==> config.mk <==
export PLATFORM = asap7
export DESIGN_NAME = hit_sound_sequencer
export DESIGN_NICKNAME = d
export VERILOG_FILES = /design/src/rtl/hit_sound_sequencer.sv
export SDC_FILE = /design/constraint.sdc
export NUM_CORES = 1
export LEC_CHECK = 0
export BUFFER_PORTS_ARGS = -buffer_cell BUFx2_ASAP7_75t_R
export CORE_UTILIZATION = 50
export CORNER = WC
export CTS_BUF_LIST = BUFx8_ASAP7_75t_R BUFx16f_ASAP7_75t_R
export CTS_CLUSTER_SIZE = 12
export DETAILED_ROUTE_END_ITERATION = 8
export PLACE_DENSITY = 0.82
export SYNTH_ARGS = -nofsm -noshare
export SYNTH_HDL_FRONTEND = slang
export SYNTH_SLANG_ARGS = --single-unit
==> constraint.sdc <==
# times in ps, capacitances in fF
create_clock -name clk25 -period 760 [get_ports clk25]
set_input_delay 76 -clock clk25 [delete_from_list [all_inputs] [get_ports clk25]]
set_output_delay 76 -clock clk25 [all_outputs]
set_load 5 [all_outputs]
==> src/rtl/hit_sound_sequencer.sv <==
// Enemy-hit note sequencer: per-class rising-edge hit detect, priority queueing, square-wave notes.
// Optional HIT_SOUND_SWEEP_EN: the half-period grows on every ms tick during a note.
module hit_sound_sequencer #(
  parameter int unsigned BULLET_COUNT = 8,
  parameter int unsigned TICK_DIV     = 25000,
  parameter int unsigned NOTE_MS      = 60,
  parameter int unsigned GAP_MS       = 10,
  parameter int unsigned HP_SPIDER    = 56818,
  parameter int unsigned HP_MOSQ      = 18939,
  parameter int unsigned HP_FLY       = 28409
`ifdef HIT_SOUND_SWEEP_EN
  , parameter int unsigned SWEEP_STEP = 400
`endif
) (
  input  logic                    clk25,
  input  logic                    reset_n,
  input  logic                    mute,
  input  logic [BULLET_COUNT-1:0] hit_fly,
  input  logic [BULLET_COUNT-1:0] hit_mosquito,
  input  logic [BULLET_COUNT-1:0] hit_spider,
  output logic                    buzz,
  output logic                    busy,
  output logic [2:0]              pending,
  output logic [1:0]              note_id
);

  localparam int unsigned HP_W   = 17;
  localparam int unsigned TICK_W = 15;
  localparam int unsigned MS_W   = 8;

  typedef enum logic [1:0] {S_IDLE, S_PLAY, S_GAP} state_t;

  state_t            r_state, w_state_nxt;
  logic [2:0]        r_prev, w_hit_or, w_ev;
  logic [2:0]        r_pending, w_pending_nxt, w_clr;
  logic [HP_W-1:0]   r_hp, w_hp_nxt, r_half, w_half_nxt;
  logic [TICK_W-1:0] r_tick, w_tick_nxt;
  logic [MS_W-1:0]   r_ms, w_ms_nxt;
  logic              r_buzz, w_buzz_nxt, r_busy, w_busy_nxt;
  logic [1:0]        r_note, w_note_nxt;
  logic              w_ms_tick;
`ifdef HIT_SOUND_SWEEP_EN
  logic [HP_W:0]     w_hp_sum;
`endif

  assign w_hit_or  = {|hit_spider, |hit_mosquito, |hit_fly};
  assign w_ev      = w_hit_or & ~r_prev;
  assign w_ms_tick = (r_tick == TICK_W'(TICK_DIV - 1));

  // Next-state and next-register values; mute overrides everything at the end.
  always_comb begin
    w_state_nxt = r_state;
    w_clr       = 3'b000;
    w_hp_nxt    = r_hp;
    w_half_nxt  = r_half;
    w_tick_nxt  = w_ms_tick ? '0 : r_tick + TICK_W'(1);
    w_ms_nxt    = r_ms;
    w_buzz_nxt  = r_buzz;
    w_note_nxt  = r_note;
`ifdef HIT_SOUND_SWEEP_EN
    w_hp_sum    = '0;
`endif
    case (r_state)
      S_IDLE: begin
        w_tick_nxt = '0;
        if (r_pending != 3'b000) begin
          w_state_nxt = S_PLAY;
          w_half_nxt  = '0;
          w_ms_nxt    = '0;
          if (r_pending[2]) begin
            w_clr = 3'b100; w_hp_nxt = HP_W'(HP_SPIDER); w_note_nxt = 2'd3;
          end else if (r_pending[1]) begin
            w_clr = 3'b010; w_hp_nxt = HP_W'(HP_MOSQ);   w_note_nxt = 2'd2;
          end else begin
            w_clr = 3'b001; w_hp_nxt = HP_W'(HP_FLY);    w_note_nxt = 2'd1;
          end
        end
      end
      S_PLAY: begin
        if (r_half == r_hp - HP_W'(1)) begin
          w_buzz_nxt = ~r_buzz;
          w_half_nxt = '0;
        end else begin
          w_half_nxt = r_half + HP_W'(1);
        end
`ifdef HIT_SOUND_SWEEP_EN
        if (w_ms_tick) begin
          w_hp_sum   = {1'b0, r_hp} + (HP_W+1)'(SWEEP_STEP);
          w_hp_nxt   = w_hp_sum[HP_W] ? {HP_W{1'b1}} : w_hp_sum[HP_W-1:0];
          w_half_nxt = '0;
        end
`endif
        if (w_ms_tick) begin
          if (r_ms == MS_W'(NOTE_MS - 1)) begin
            w_state_nxt = S_GAP;
            w_buzz_nxt  = 1'b0;
            w_ms_nxt    = '0;
            w_half_nxt  = '0;
          end else begin
            w_ms_nxt = r_ms + MS_W'(1);
          end
        end
      end
      S_GAP: begin
        if (w_ms_tick) begin
          if (r_ms == MS_W'(GAP_MS - 1)) begin
            w_state_nxt = S_IDLE;
            w_note_nxt  = 2'd0;
            w_ms_nxt    = '0;
          end else begin
            w_ms_nxt = r_ms + MS_W'(1);
          end
        end
      end
      default: w_state_nxt = S_IDLE;
    endcase

    // Set beats clear so an event arriving on the dispatch edge survives.
    w_pending_nxt = (r_pending & ~w_clr) | w_ev;

    if (mute) begin
      w_state_nxt   = S_IDLE;
      w_buzz_nxt    = 1'b0;
      w_note_nxt    = 2'd0;
      w_pending_nxt = 3'b000;
      w_half_nxt    = '0;
      w_tick_nxt    = '0;
      w_ms_nxt      = '0;
    end
    w_busy_nxt = (w_state_nxt != S_IDLE);
  end

  always_ff @(posedge clk25 or negedge reset_n) begin
    if (!reset_n) begin
      r_state   <= S_IDLE;
      r_prev    <= 3'b000;
      r_pending <= 3'b000;
      r_hp      <= '0;
      r_half    <= '0;
      r_tick    <= '0;
      r_ms      <= '0;
      r_buzz    <= 1'b0;
      r_busy    <= 1'b0;
      r_note    <= 2'd0;
    end else begin
      r_state   <= w_state_nxt;
      r_prev    <= w_hit_or;
      r_pending <= w_pending_nxt;
      r_hp      <= w_hp_nxt;
      r_half    <= w_half_nxt;
      r_tick    <= w_tick_nxt;
      r_ms      <= w_ms_nxt;
      r_buzz    <= w_buzz_nxt;
      r_busy    <= w_busy_nxt;
      r_note    <= w_note_nxt;
    end
  end

  assign buzz    = r_buzz;
  assign busy    = r_busy;
  assign pending = r_pending;
  assign note_id = r_note;

endmodule
# Word level (Yosys, flattened, before mapping)

Cells that the tools add are included.

Bits in registers: 69
Input bits: 27
Output and inout bits: 7
Logic and storage cells: 86

Add/sub/neg operators: 4
Eq/ne operators: 10
Multiplexer cells: 42
Bitwise logic cells: 6
Reduce and logical (&&, ||, !) cells: 14

Operators by type and width:

| operator                | number |
|---|---|
| $mux W17                | 5 |
| $mux W8                 | 6 |
| $mux W15                | 3 |
| $pmux W17 S2            | 1 |
| $mux W2                 | 13 |
| $pmux W8 S3             | 1 |
| $reduce_or A8 Y1        | 3 |
| $add A17 B1 Y17 const B | 1 |
| $eq A17 B17 Y1          | 1 |
| $sub A17 B1 Y17 const B | 1 |
| $mux W16                | 1 |
| $add A15 B1 Y15 const B | 1 |
| $eq A15 B15 Y1 const B  | 1 |
| $mux W14                | 1 |
| $mux W3                 | 4 |
| $ne A3 B3 Y1 const B    | 4 |
| $reduce_bool A3 Y1      | 3 |
| $add A8 B1 Y8 const B   | 1 |
| $eq A8 B4 Y1 const B    | 1 |
| $eq A8 B6 Y1 const B    | 1 |
| $reduce_and A4 Y1       | 2 |
| $and A3 B3 Y3           | 2 |
| $not A3 Y3              | 2 |
| $pmux W2 S3             | 1 |
| 10 further kinds        | 16 |

# Longest topological paths before layout

Gate-level depths: netlist of the first run.

Depth after elaboration: 8
Mapped depth: 10
Gate-level depth less buffers: 7

# Worst setup path before layout of the first run

No wires, ideal clock.

Path type: reg-to-reg
Start point: register r_tick[1]
End point: register r_tick[14]
Setup time: 33.9 ps
Data arrival time: 531.1 ps
Required time: 726.1 ps
Path slack: 195.0 ps
Stages on the path, launching flop included: 8
Path buffers: 0
Clock period less this slack: 565.0 ps
Cells stage by stage: DFFASRHQNx1 -> OR5x1 -> OR3x1 -> OR3x1 -> OR3x1 -> OR4x1 -> XOR2x2 -> AND2x2

Word-level cells in the longest chain between the ends: 4
Elaborated cells on any way between the ends: 5
Classes of those cells: 1 x add/sub; 1 x eq/ne; 3 x mux

Ends and longest elaborated chain:

| element                                                  | RTL line | source |
|---|---|---|
| start: declaration                                       | 37       | `logic [TICK_W-1:0] r_tick, w_tick_nxt;` |
| start signal: assignment                                 | 151      | `r_tick <= w_tick_nxt;` |
| $add A15 B1 Y15 / $eq A15 B15 Y1 (equally long branches) | 56, 48   |  |
| $mux W15 (*)                                             | 56       | `w_tick_nxt = w_ms_tick ? '0 : r_tick + TICK_W'(1);` |
| $mux W15 (*)                                             | 63       | `case (r_state)` |
| $mux W15 (*)                                             | 121      | `if (mute) begin` |
| net w_tick_nxt[14]                                       | 37       |  |

Mark *: on every way through the listed nets, which the timed path passes. The rest lies on a longest branch.
A chain may end at the register's enable or synchronous reset.

# Final worst setup path of the first run

Start point: register r_tick[0]
End point: register r_ms[4]

Word-level cells in the longest chain between the ends: 3
Elaborated cells on any way between the ends: 4
Classes of those cells: 3 x eq/ne; 1 x reduce/logical

Ends and longest elaborated chain:

| element                         | RTL line | source |
|---|---|---|
| $eq A15 B15 Y1 (*)              | 48       | `assign w_ms_tick = (r_tick == TICK_W'(TICK_DIV - 1));` |
| $ne A3 B3 Y1 (no line)          | n/a      |  |
| $reduce_and A4 Y1 (no line) (*) | n/a      |  |
| end signal: assignment          | 152      | `r_ms <= w_ms_nxt;` |
| end: declaration                | 38       | `logic [MS_W-1:0] r_ms, w_ms_nxt;` |

Mark *: on every way between the ends. The rest lies on a longest branch, timed or not.

==> metrics.yaml, run 1 <==
worst_slew_pin_slew_ps: 188
max_cap_violations: 0
mostFrequentLayoutCells: "DFFASRHQNx1, TIEHIx1, NAND2x1"
grt_util_m2_pct: 17.3
ios: 34
dpl-instance-area_um2: 58.0
period_needed_ps: 623
drive_gt1_share_pct: 28.0
cts_buffers: 9
insertedDiodeCount: 0
critPathLaunchType: "flop"
busiest_layer: "M2"
synth.distinct_cells: 32
crit_arrival_ps: 660
maxSlewViolCount: 0
synthTopCellsByArea: "DFFASRHQNx1, NAND2x1, AO21x1"
wire_per_inst_um: 1.77
fin_area_um2: 60.4
synth.avg_cell_area_um2: 0.141
synth.cell_area_um2: 52.6
core_area_um2: 102
cp-end-kind: "flop"
maxSlewHeadroom_pct: 41.1
ir_worst_vdd_v: 0.000950
cts_tree: "built"
finalSetupViolCount: 0
async_flop_share_pct: 100
start_util_pct: 51.6
hold_buffers: 0
startpoint: "r_tick[0]"
gp_congestion: 0.549
utilization_pct: 59.3
post-route-period-util_pct: 81.9
grt_pass1_vias: 3410
p_per_area_nw_per_um2: 2680
via_per_inst: 7.01
die_width_um: 12.3
finalWorstSetupSlack_ps: 137
rows: 37
crit_fanout: 16
post-cts-setup-buffer-count: 0
port_buffers: 33
grt_use_m3_pct: 16.4
max_freq_mhz: 1610
synth_top_area_cell: "DFFASRHQNx1"
cts_max_level: 3
grt_max_degree: 33
routed_wl_um: 939
hold_class: "primary input to asynchronous set/reset pin"
reg2reg_depth: 7
fill_cells: 486
hpwlAfterDp_um: 713
syn_inst: 372
grt_use_m4_pct: 2.57
clockBufferDepth: 2
leakagePower_uw: 0.623
yosys_warnings: 1
ff2ff_setup_slack_ps: 137
grt_overflow: 0
die-height_um: 12.3
grt_pass1_wl_um: 1550
nNetsFinal: 479
rsz0062_at_grt: "false"
skew_ps: 3.81
drtAntennaViolNets: 0
status: "finished clean"
clk_pin_slew_ps: 21
synth_top_area_share_pct: 41.8
cts-root-buf: "BUFx8"
firstDrtPassIters: 4
cts_resized: 0
dpl_worst_slack_ps: 147
critical_path_class: "flop to flop"
r2r_end: "r_ms[4]"
fin_tns_setup_ps: 0
die_area_um2: 150
clock_latency_ps: 75
drt_iter0_markers: 83
hold_viol: 0
yosysSeqAreaShare_pct: 41.8
r2r-start: "r_tick[0]"
whs_ps: 20.5
crit_required_ps: 798
num_vias: 3720
drcViolationCount: 0
grt_use_total_pct: 7.98
synth_ff_type: "DFFASRHQNx1"
clock-sinks: 58
area_growth_pct: 14.9
ys_ff_latch: 58
==> cell families (layout without fill, tap and decap cells) <==
logic type	count (synthesis)	after routing	synth area share, %
buffers and inverters	53	81	5.77
and+or+nand+nor	154	154	27.7
other	1	58	0.0832
DFF	58	58	41.8
AOI/OAI and AO/OA	88	88	19.2
xor gates and xnor gates	18	18	5.49
==> metrics by stage <==
stage | total power (uW) | instances
finish | 162 | 531
CTS | 162 | 531
floorplan | 85.9 | 429
global route | 167 | 531
detailed placement | 91.7 | 515
global placement | 91.1 | 515
==> sequential cells by signal, indices dropped and copies added (netlist names) <==
| name | count |
|---|---|
| r_half | 17 |
| r_tick | 15 |
| r_ms | 8 |
| r_hp | 6 |
| pending | 3 |
| r_prev | 3 |
| note_id | 2 |
| r_state | 2 |
| busy | 1 |
| buzz | 1 |
==> critical path, cell delays in order, from the launching register on <==
cell,delay (ps)
DFFASRHQNx1,116
OR3x1,72
OR4x1,70
OAI21x1,28
NOR2x1,73
AOI21x1,120
NAND2x1,64
OAI22x1,38
==> synth_stat cells (9+ instances only) <==
library cell,count
AND2x2,17
AND3x1,18
AND4x1,9
AO21x1,23
BUFx2,17
DFFASRHQNx1,58
INVx1,31
NAND2x1,36
NOR2x1,15
OA21x2,18
OAI21x1,17
OR2x2,13
OR3x1,16
OR4x1,16
XOR2x2,10
==> layer usage <==
layer  routed length [um]  up-vias
M1                      -     1403
M2                    337     2074
M3                    485      223
M4                     94       20
M5                     21        0
M6                      0        0
M7                      0        -
==> layout make-up <==
class / count / area, um^2 / share of cell area, %
clock buffer: 12 / 2.10 / 3.47
clock inverter: 4 / 0.292 / 0.483
inverter: 31 / 1.36 / 2.24
multi-input combinational: 260 / 27.5 / 45.5
sequential: 58 / 22.0 / 36.4
tap: 74 / 2.16 / 3.57
tie: 58 / 2.54 / 4.20
timing repair buffer: 34 / 2.49 / 4.13
==> worst max-delay path by stage <==
stage / to / slack (ps)
final: r_ms[4] / 137
after global routing: r_ms[4] / 117
after CTS: r_ms[4] / 143
after detailed placement: r_ms[4] / 147
after global placement: r_ms[1] / 166
after floorplan: r_tick[14] / 195
==> report_power, final <==
| part | total [uW] | internal [uW] | switching, uW |
|---|---|---|---|
| registers | 50.2 | 44.9 | 5.23 |
| clock network | 70.8 | 43.2 | 27.6 |
| logic | 41.0 | 19.9 | 20.6 |
| total | 162 | 108 | 53.4 |
Note: power is estimated with default switching activity, not from simulation.
==> run 2: changes to the inputs <==
--- a/config.mk
+++ b/config.mk
@@ -5,6 +5,7 @@
 export SDC_FILE = /design/constraint.sdc
 export NUM_CORES = 1
 export LEC_CHECK = 0
+export ABC_AREA = 1
 export BUFFER_PORTS_ARGS = -buffer_cell BUFx2_ASAP7_75t_R
 export CORE_UTILIZATION = 50
 export CORNER = WC
==> constraint.sdc (replaced) <==
# times in ps, capacitances in fF
create_clock -name clk25 -period 628 [get_ports clk25]
set_input_delay 62.8 -clock clk25 [delete_from_list [all_inputs] [get_ports clk25]]
set_output_delay 62.8 -clock clk25 [all_outputs]
set_load 5 [all_outputs]
==> metrics.yaml, run 2 <==
clock_latency_ps: 75  # about the same
drcViolationCount: 0  # unchanged
mostFrequentLayoutCells: "INVx1, NOR2x1, DFFASRHQNx1, TIEHIx1, NAND2x1"  # was DFFASRHQNx1, TIEHIx1, NAND2x1
rows: 40  # was 37
yosys.area_share.simple_pct: 32.2  # was 27.7%
cp-end-kind: "flop"  # unchanged
nNetsFinal: 601  # was 479
crit_chain: "NAND2x1 -> NOR2x2 -> NAND2x1 -> NOR2x1 -> OAI21x1 -> NAND2x1 -> NAND2x1 -> NOR2x1 -> AOI21x1 -> BUFx2 -> OA21x2"  # was OR3x1 -> OR4x1 -> OAI21x1 -> NOR2x1 -> AOI21x1 -> NAND2x1 -> OAI22x1
insertedDiodeCount: 0  # unchanged
clk_pin_slew_ps: 20  # was 21 ps
drt_iter0_markers: 70  # was 83
area_growth_pct: 14.1  # was 14.9%
crit_arrival_ps: 626  # was 660 ps
ys_ff_latch: 58  # unchanged
synth.cell_area_um2: 61.6  # was 52.6 um^2
critPathSlowestCell: "DFFASRHQNx1"  # was AOI21x1
post-route-period-util_pct: 92.6  # was 81.9%
synth_ff_type: "DFFASRHQNx1"  # unchanged
cts-root-buf: "BUFx8"  # unchanged
num_vias: 4299  # was 3720
cts_tree: "built"  # unchanged
start_util_pct: 51.6  # about the same
synth.avg_cell_area_um2: 0.128  # was 0.141 um^2
firstDrtPassIters: 2  # was 4
via_per_inst: 6.52  # was 7.01
crit_fanout: 13  # was 16
cts_buffers: 9  # unchanged
synth_top_area_share_pct: 35.7  # was 41.8%
crit_family: "simple AND/OR/NAND/NOR gates"  # unchanged
drive_gt1_share_pct: 21.6  # was 28.0%
maxSlewHeadroom_pct: 44.5  # was 41.1%
final_common_cell: "INVx1"
grt_pass1_vias: 3989  # was 3410
cts_max_level: 3  # unchanged
max_freq_mhz: 1720  # was 1610 MHz
fin_tns_setup_ps: 0  # unchanged
worst_slew_pin_slew_ps: 178  # was 188 ps
cpMostUsedCell: "NAND2x1"
ios: 34  # unchanged
grt_use_total_pct: 8.39  # was 7.98%
post-cts-setup-buffer-count: 0  # unchanged
routed_wl_um: 1120  # was 939 um
yosysMostFrequentCell: "INVx1"  # was DFFASRHQNx1
finalNonFillerCells: 659  # was 531
synth.distinct_cells: 31  # was 32
maxSlewViolCount: 0  # unchanged
clockBufferDepth: 2  # unchanged
utilization_pct: 58.9  # was 59.3%
dp_cells: 643  # was 515
yosys_warnings: 1  # unchanged
clock-sinks: 58  # unchanged
cts_resized: 0  # unchanged
status: "finished clean"  # unchanged
die-height_um: 13.1  # was 12.3 um
critical_path_class: "flop to flop"  # unchanged
leakagePower_uw: 0.713  # was 0.623 uW
hpwlAfterDp_um: 895  # was 713 um
drtAntennaViolNets: 0  # unchanged
critPathLaunchType: "flop"  # unchanged
grt_max_degree: 41  # was 33
rsz0062_at_grt: "false"  # unchanged
synth_compound_area_share_pct: 18.5  # was 19.2%
wire_per_inst_um: 1.69  # was 1.77 um
die_area_um2: 172  # was 150 um^2
grt_pass1_wl_um: 1830  # was 1550 um
gp_congestion: 0.580  # was 0.549
syn_inst: 481  # was 372
yosysSeqAreaShare_pct: 35.7  # was 41.8%
period_needed_ps: 582  # was 623 ps
largest_register_ffs: 17  # unchanged
p_per_area_nw_per_um2: 2940  # was 2680 nW/um^2
synthTopCellsByCount: "INVx1, DFFASRHQNx1, NOR2x1"  # was DFFASRHQNx1, NAND2x1, INVx1
hold_viol: 0  # unchanged
die_width_um: 13.1  # was 12.3 um
max_cap_violations: 0  # unchanged
synth_top_area_cell: "DFFASRHQNx1"  # unchanged
ff2ff_setup_slack_ps: 46  # was 137 ps
grt_overflow: 0  # unchanged
synth_comb_area_leader: "simple AND/OR/NAND/NOR gates"  # unchanged
synthAdderAreaFrac_pct: 0  # unchanged
skew_ps: 4.47  # was 3.81 ps
core_area_um2: 120  # was 102 um^2
finalSetupViolCount: 0  # unchanged
port_buffers: 33  # unchanged
max_stage_delay_ps: 123  # was 120 ps
ir_worst_vdd_v: 0.00136  # was 0.000950 V
async_flop_share_pct: 100  # unchanged
hold_class: "primary input to asynchronous set/reset pin"  # unchanged
largest-register: "r_half"  # unchanged
path_buf_inv: 1  # was 0
synthTopCellsByArea: "DFFASRHQNx1, NOR2x1, NAND2x1"  # was DFFASRHQNx1, NAND2x1, AO21x1
hold_buffers: 0  # unchanged
top_regs: "r_half x17, r_tick x15, r_ms x8"  # unchanged
crit_required_ps: 672  # was 798 ps
synth-xor-area-share_pct: 6.27  # was 5.49%
## run 2: changes by cell type after synthesis, sizes merged, moves of 15 or more
cell and change:
NOR2 +44, INV +41, NAND2 +21, AOI21 +18, NAND3 +15, OAI21 +15
## run 2: area by class of cell
cell class / instances / area (um^2)
Tap cell: 80 / 2.33
Fill cell: 590 / 49.2
Inverter: 72 / 3.16
Sequential cell: 58 / 22.0
Tie cell: 58 / 2.54
Clock buffer: 11 / 1.92
Multi-Input combinational cell: 335 / 35.1
Timing Repair Buffer: 40 / 2.95
Clock inverter: 5 / 0.350
## run 2: path summary, 6_finish.rpt
kind                             from         end  depth (start not counted)
setup / recovery             r_hp[13]   r_half[4]                         11
hold reg to reg            r_tick[12]  r_tick[12]                          1
hold / removal                reset_n   r_tick[6]                          1
max in group asynchronous     reset_n   r_half[0]                          2
min in group clk25               mute  pending[0]                          2
setup reg to reg             r_hp[13]   r_half[4]                         11
## run 2: report_power, final
| group | leakage [uW] | internal [uW] | switching, uW | total [uW] |
|---|---|---|---|---|
| clock network | 0.0413 | 48.5 | 32.6 | 81.2 |
| logic | 0.560 | 24.5 | 39.7 | 64.8 |
| registers | 0.112 | 55.5 | 5.20 | 60.8 |
| total | 0.713 | 129 | 77.5 | 207 |
## run 2: worst reg2reg max path, stage by stage (launching register included)
cell and delay [ps]:
DFFASRHQNx1 123, NAND2x1 67, NOR2x2 45, NAND2x1 46, NOR2x1 40, OAI21x1 27, NAND2x1 20, NAND2x1 21
NOR2x1 20, AOI21x1 28, BUFx2 65, OA21x2 50
## run 2: metrics by stage
step | setup slack, ps | total power, uW | cell area (um^2) | hold WS (ps)
3_5_place_dp | 56.8 | 126 | 68.1 | 91.0
2_1_floorplan | 112 | 118 | 64.1 | 34.6
5_1_grt | 29.6 | 214 | 70.4 | 17.6
3_3_place_gp | 69.6 | 125 | 68.1 | 88.4
6_report | 46.2 | 207 | 70.4 | 17.3
4_1_cts | 54.6 | 207 | 70.4 | 20.0
## run 2: kinds of logic (layout without fill, tap and decap cells)
logic type	count (synthesis)	in the layout
buffers and inverters	87	128
XOR/XNOR	24	24
AND/OR/NAND/NOR	206	206
other	1	58
flip-flops	58	58
AO/OA/AOI/OAI	105	105
## run 2: metal layers
metal	vias up	track usage, %	routed length [um]
M1	1675	-	-
M7	-	0	0
M4	21	2.87	114
M6	0	0	0
M3	234	17.0	564
M5	0	1.96	15
M2	2369	19.2	421
==> run 3: changes to the inputs <==
--- a/config.mk
+++ b/config.mk
@@ -9,7 +9,7 @@
 export BUFFER_PORTS_ARGS = -buffer_cell BUFx2_ASAP7_75t_R
 export CORE_UTILIZATION = 50
 export CORNER = WC
-export CTS_BUF_LIST = BUFx8_ASAP7_75t_R BUFx16f_ASAP7_75t_R
+export CTS_BUF_LIST = BUFx2_ASAP7_75t_R
 export CTS_CLUSTER_SIZE = 12
 export DETAILED_ROUTE_END_ITERATION = 8
 export PLACE_DENSITY = 0.82
==> constraint.sdc (replaced) <==
# times in ps, capacitances in fF
create_clock -name clk25 -period 555 [get_ports clk25]
set_input_delay 55.5 -clock clk25 [delete_from_list [all_inputs] [get_ports clk25]]
set_output_delay 55.5 -clock clk25 [all_outputs]
set_load 5 [all_outputs]
==> metrics.yaml, run 3 (same netlist as run 2, synthesis figures left out) <==
status: "finished clean"  # unchanged
crit_fanout: 13  # unchanged
r2r_end: "r_half[4]"  # unchanged
clk_pin_slew_ps: 54  # was 20 ps
p_sw_uw: 90.5  # was 77.5 uW
grt_use_m3_pct: 17.1  # was 17.0%
power_frac_seq_pct: 32.5  # was 29.4%
grt_use_m4_pct: 2.42  # was 2.87%
clock-sinks: 58  # unchanged
grt_use_total_pct: 8.44  # was 8.39%
worst_slew_pin_slew_ps: 222  # was 178 ps
ios: 34  # unchanged
via_per_inst: 6.34  # was 6.52
maxSlewHeadroom_pct: 30.5  # was 44.5%
grt_max_degree: 48  # was 41
seqCellArea_um2: 22.0  # unchanged
cts-root-buf: "BUFx2"  # was BUFx8
mostFrequentLayoutCells: "INVx1, BUFx2, NOR2x1, DFFASRHQNx1, TIEHIx1"  # was INVx1, NOR2x1, DFFASRHQNx1, TIEHIx1, NAND2x1
cpMostUsedCell: "NAND2x1"  # unchanged
finalWorstSetupSlack_ps: 25.2  # was 46.2 ps
drt_iter0_markers: 114  # was 70
firstDrtPassIters: 3  # was 2
max_freq_mhz: 1890  # was 1720 MHz
dpl_worst_slack_ps: 18.8  # was 56.8 ps
fin_tns_setup_ps: 0  # unchanged
swShare_pct: 44.9  # was 37.5%
critical_path_class: "flop to flop"  # unchanged
crit_arrival_ps: 597  # was 626 ps
hold_viol: 0  # unchanged
cts_buffers: 9  # unchanged
clockBufferDepth: 2  # unchanged
hold_class: "primary input to flop"  # was primary input to asynchronous set/reset pin
skew_ps: 9.74  # was 4.47 ps
utilization_pct: 59.2  # was 58.9%
drcViolationCount: 0  # unchanged
busiest_layer: "M2"  # unchanged
largest-register: "r_half"  # unchanged
multi_input_area_um2: 35.1  # unchanged
fill_cells: 585  # was 590
crit_family: "simple AND/OR/NAND/NOR gates"  # unchanged
path_buf_inv: 2  # was 1
num_vias: 4303  # was 4299
port_buffers: 33  # unchanged
die-height_um: 13.1  # unchanged
grt_overflow: 0  # unchanged
crit_required_ps: 622  # was 672 ps
hold_start: "mute"
pwr-share-comb_pct: 39.4  # was 31.3%
final_common_cell: "INVx1"  # unchanged
die_width_um: 13.1  # unchanged
drive_gt1_share_pct: 24.5  # was 21.6%
finalSetupViolCount: 0  # unchanged
cts_max_level: 3  # unchanged
area_growth_pct: 14.9  # was 14.1%
crit_chain: "BUFx2 -> AND2x2 -> NAND2x1 -> NAND2x1 -> XOR2x2 -> NAND3x1 -> NOR2x1 -> AOI21x1 -> BUFx3 -> OA21x2"  # was NAND2x1 -> NOR2x2 -> NAND2x1 -> NOR2x1 -> OAI21x1 -> NAND2x1 -> NAND2x1 -> NOR2x1 -> AOI21x1 -> BUFx2 -> OA21x2
grt_pass1_vias: 4041  # was 3989
fin_area_um2: 70.8  # was 70.4 um^2
gp_congestion: 0.565  # was 0.580
top_regs: "r_half x17, r_tick x15, r_ms x8"  # unchanged
critPathSlowestCell: "DFFASRHQNx1"  # unchanged
routed_wl_um: 1090  # was 1120 um
grt_pass1_wl_um: 1860  # was 1830 um
clockPowerShare_pct: 28.1  # was 39.3%
leakagePower_uw: 0.715  # was 0.713 uW
critPathLaunchType: "flop"  # unchanged
dpl-instance-area_um2: 69.1  # was 68.1 um^2
rows: 40  # unchanged
nNetsFinal: 621  # was 601
cts_tree: "built"  # unchanged
wire_per_inst_um: 1.60  # was 1.69 um
ir_worst_vdd_v: 0.00130  # was 0.00136 V
drtAntennaViolNets: 0  # unchanged
insertedDiodeCount: 0  # unchanged
worstHoldPathCells: 3
worstHoldEndpoint: "pending[0]"
largest_register_ffs: 17  # unchanged
p_per_area_nw_per_um2: 2850  # was 2940 nW/um^2
max_stage_delay_ps: 114  # was 123 ps
core_area_um2: 120  # unchanged
hpwlAfterDp_um: 882  # was 895 um
rsz0062_at_grt: "false"  # unchanged
start_util_pct: 51.6  # unchanged
post-route-period-util_pct: 95.5  # was 92.6%
die_area_um2: 172  # unchanged
max_cap_violations: 0  # unchanged
grt_util_m2_pct: 19.5  # was 19.2%
cp-end-kind: "flop"  # unchanged
intPower_uw: 110  # was 129 uW
clock_latency_ps: 97  # was 75 ps
maxSlewViolCount: 0  # unchanged
reg2reg_depth: 10  # was 11
r2r-start: "r_hp[3]"  # was r_hp[13]
period_needed_ps: 530  # was 582 ps
ff2ff_setup_slack_ps: 25  # was 46 ps
run 3: changes by cell type in the layout (fill, tap and decap cells not counted), moves of 2 or more:
cell,before,now
INVx1,72,70
INVx2,2,4
BUFx8,11,0
BUFx2,38,65
BUFx3,2,4
run 3: how the worst max path moves through the flow:
stage	start	endpoint	slack, ps	cells after the start
after floorplan	r_hp[13]	r_half[12]	39	10
after global placement	r_hp[8]	buzz	29	11
after detailed placement	r_hp[8]	buzz	19	11
after CTS	r_hp[8]	r_half[4]	6	10
after global routing	r_hp[8]	r_half[1]	7	10
final	r_hp[3]	r_half[4]	25	10
run 3: power groups by stage:
stage	Combinational, uW	Sequential [uW]	Clock [uW]
3_5_place_dp	76.3	67.6	0
3_3_place_gp	75.4	67.6	0
2_1_floorplan	66.2	67.5	0
5_1_grt	83.2	65.9	61.5
4_1_cts	76.9	65.6	57.7
6_report	79.4	65.5	56.7
run 3: metal layers:
layer  vias to the layer above  wire [um]
M1                        1714          -
M2                        2334        398
M3                         235        555
M4                          20        115
M5                           0         18
M6                           0          0
M7                           -          0
run 3: timing repair:
action,4_1_cts,5_1_grt
gates resized for setup,0,1
hold buffers,2,1
endpoints found under the hold margin,47,1
setup buffers,0,4
setup endpoints to repair,0,13
run 3: worst min-delay path, delay by kind of cell:
| family | cells | cell delay [ps] |
|---|---|---|
| compound gates | 1 | 18 |
| buf+inv | 2 | 59 |
run 3: layout make-up:
type                    instances  share of cell area [%]
well taps                      80                    3.29
tie cells                      58                    3.58
multi-input cells             335                    49.6
inverters                      72                    4.49
repair buffers                 60                    6.26
clock buffers                   9                   0.927
flip-flops and latches         58                    31.1
clock inverters                 7                   0.783
run 3: through the flow:
step	power, uW	hold slack, ps	std cells
floorplan	134	27.3	538
CTS	200	2.62	674
global placement	143	89.1	656
detailed placement	144	89.7	656
global route	211	0.0115	679
finish	202	4.93	679
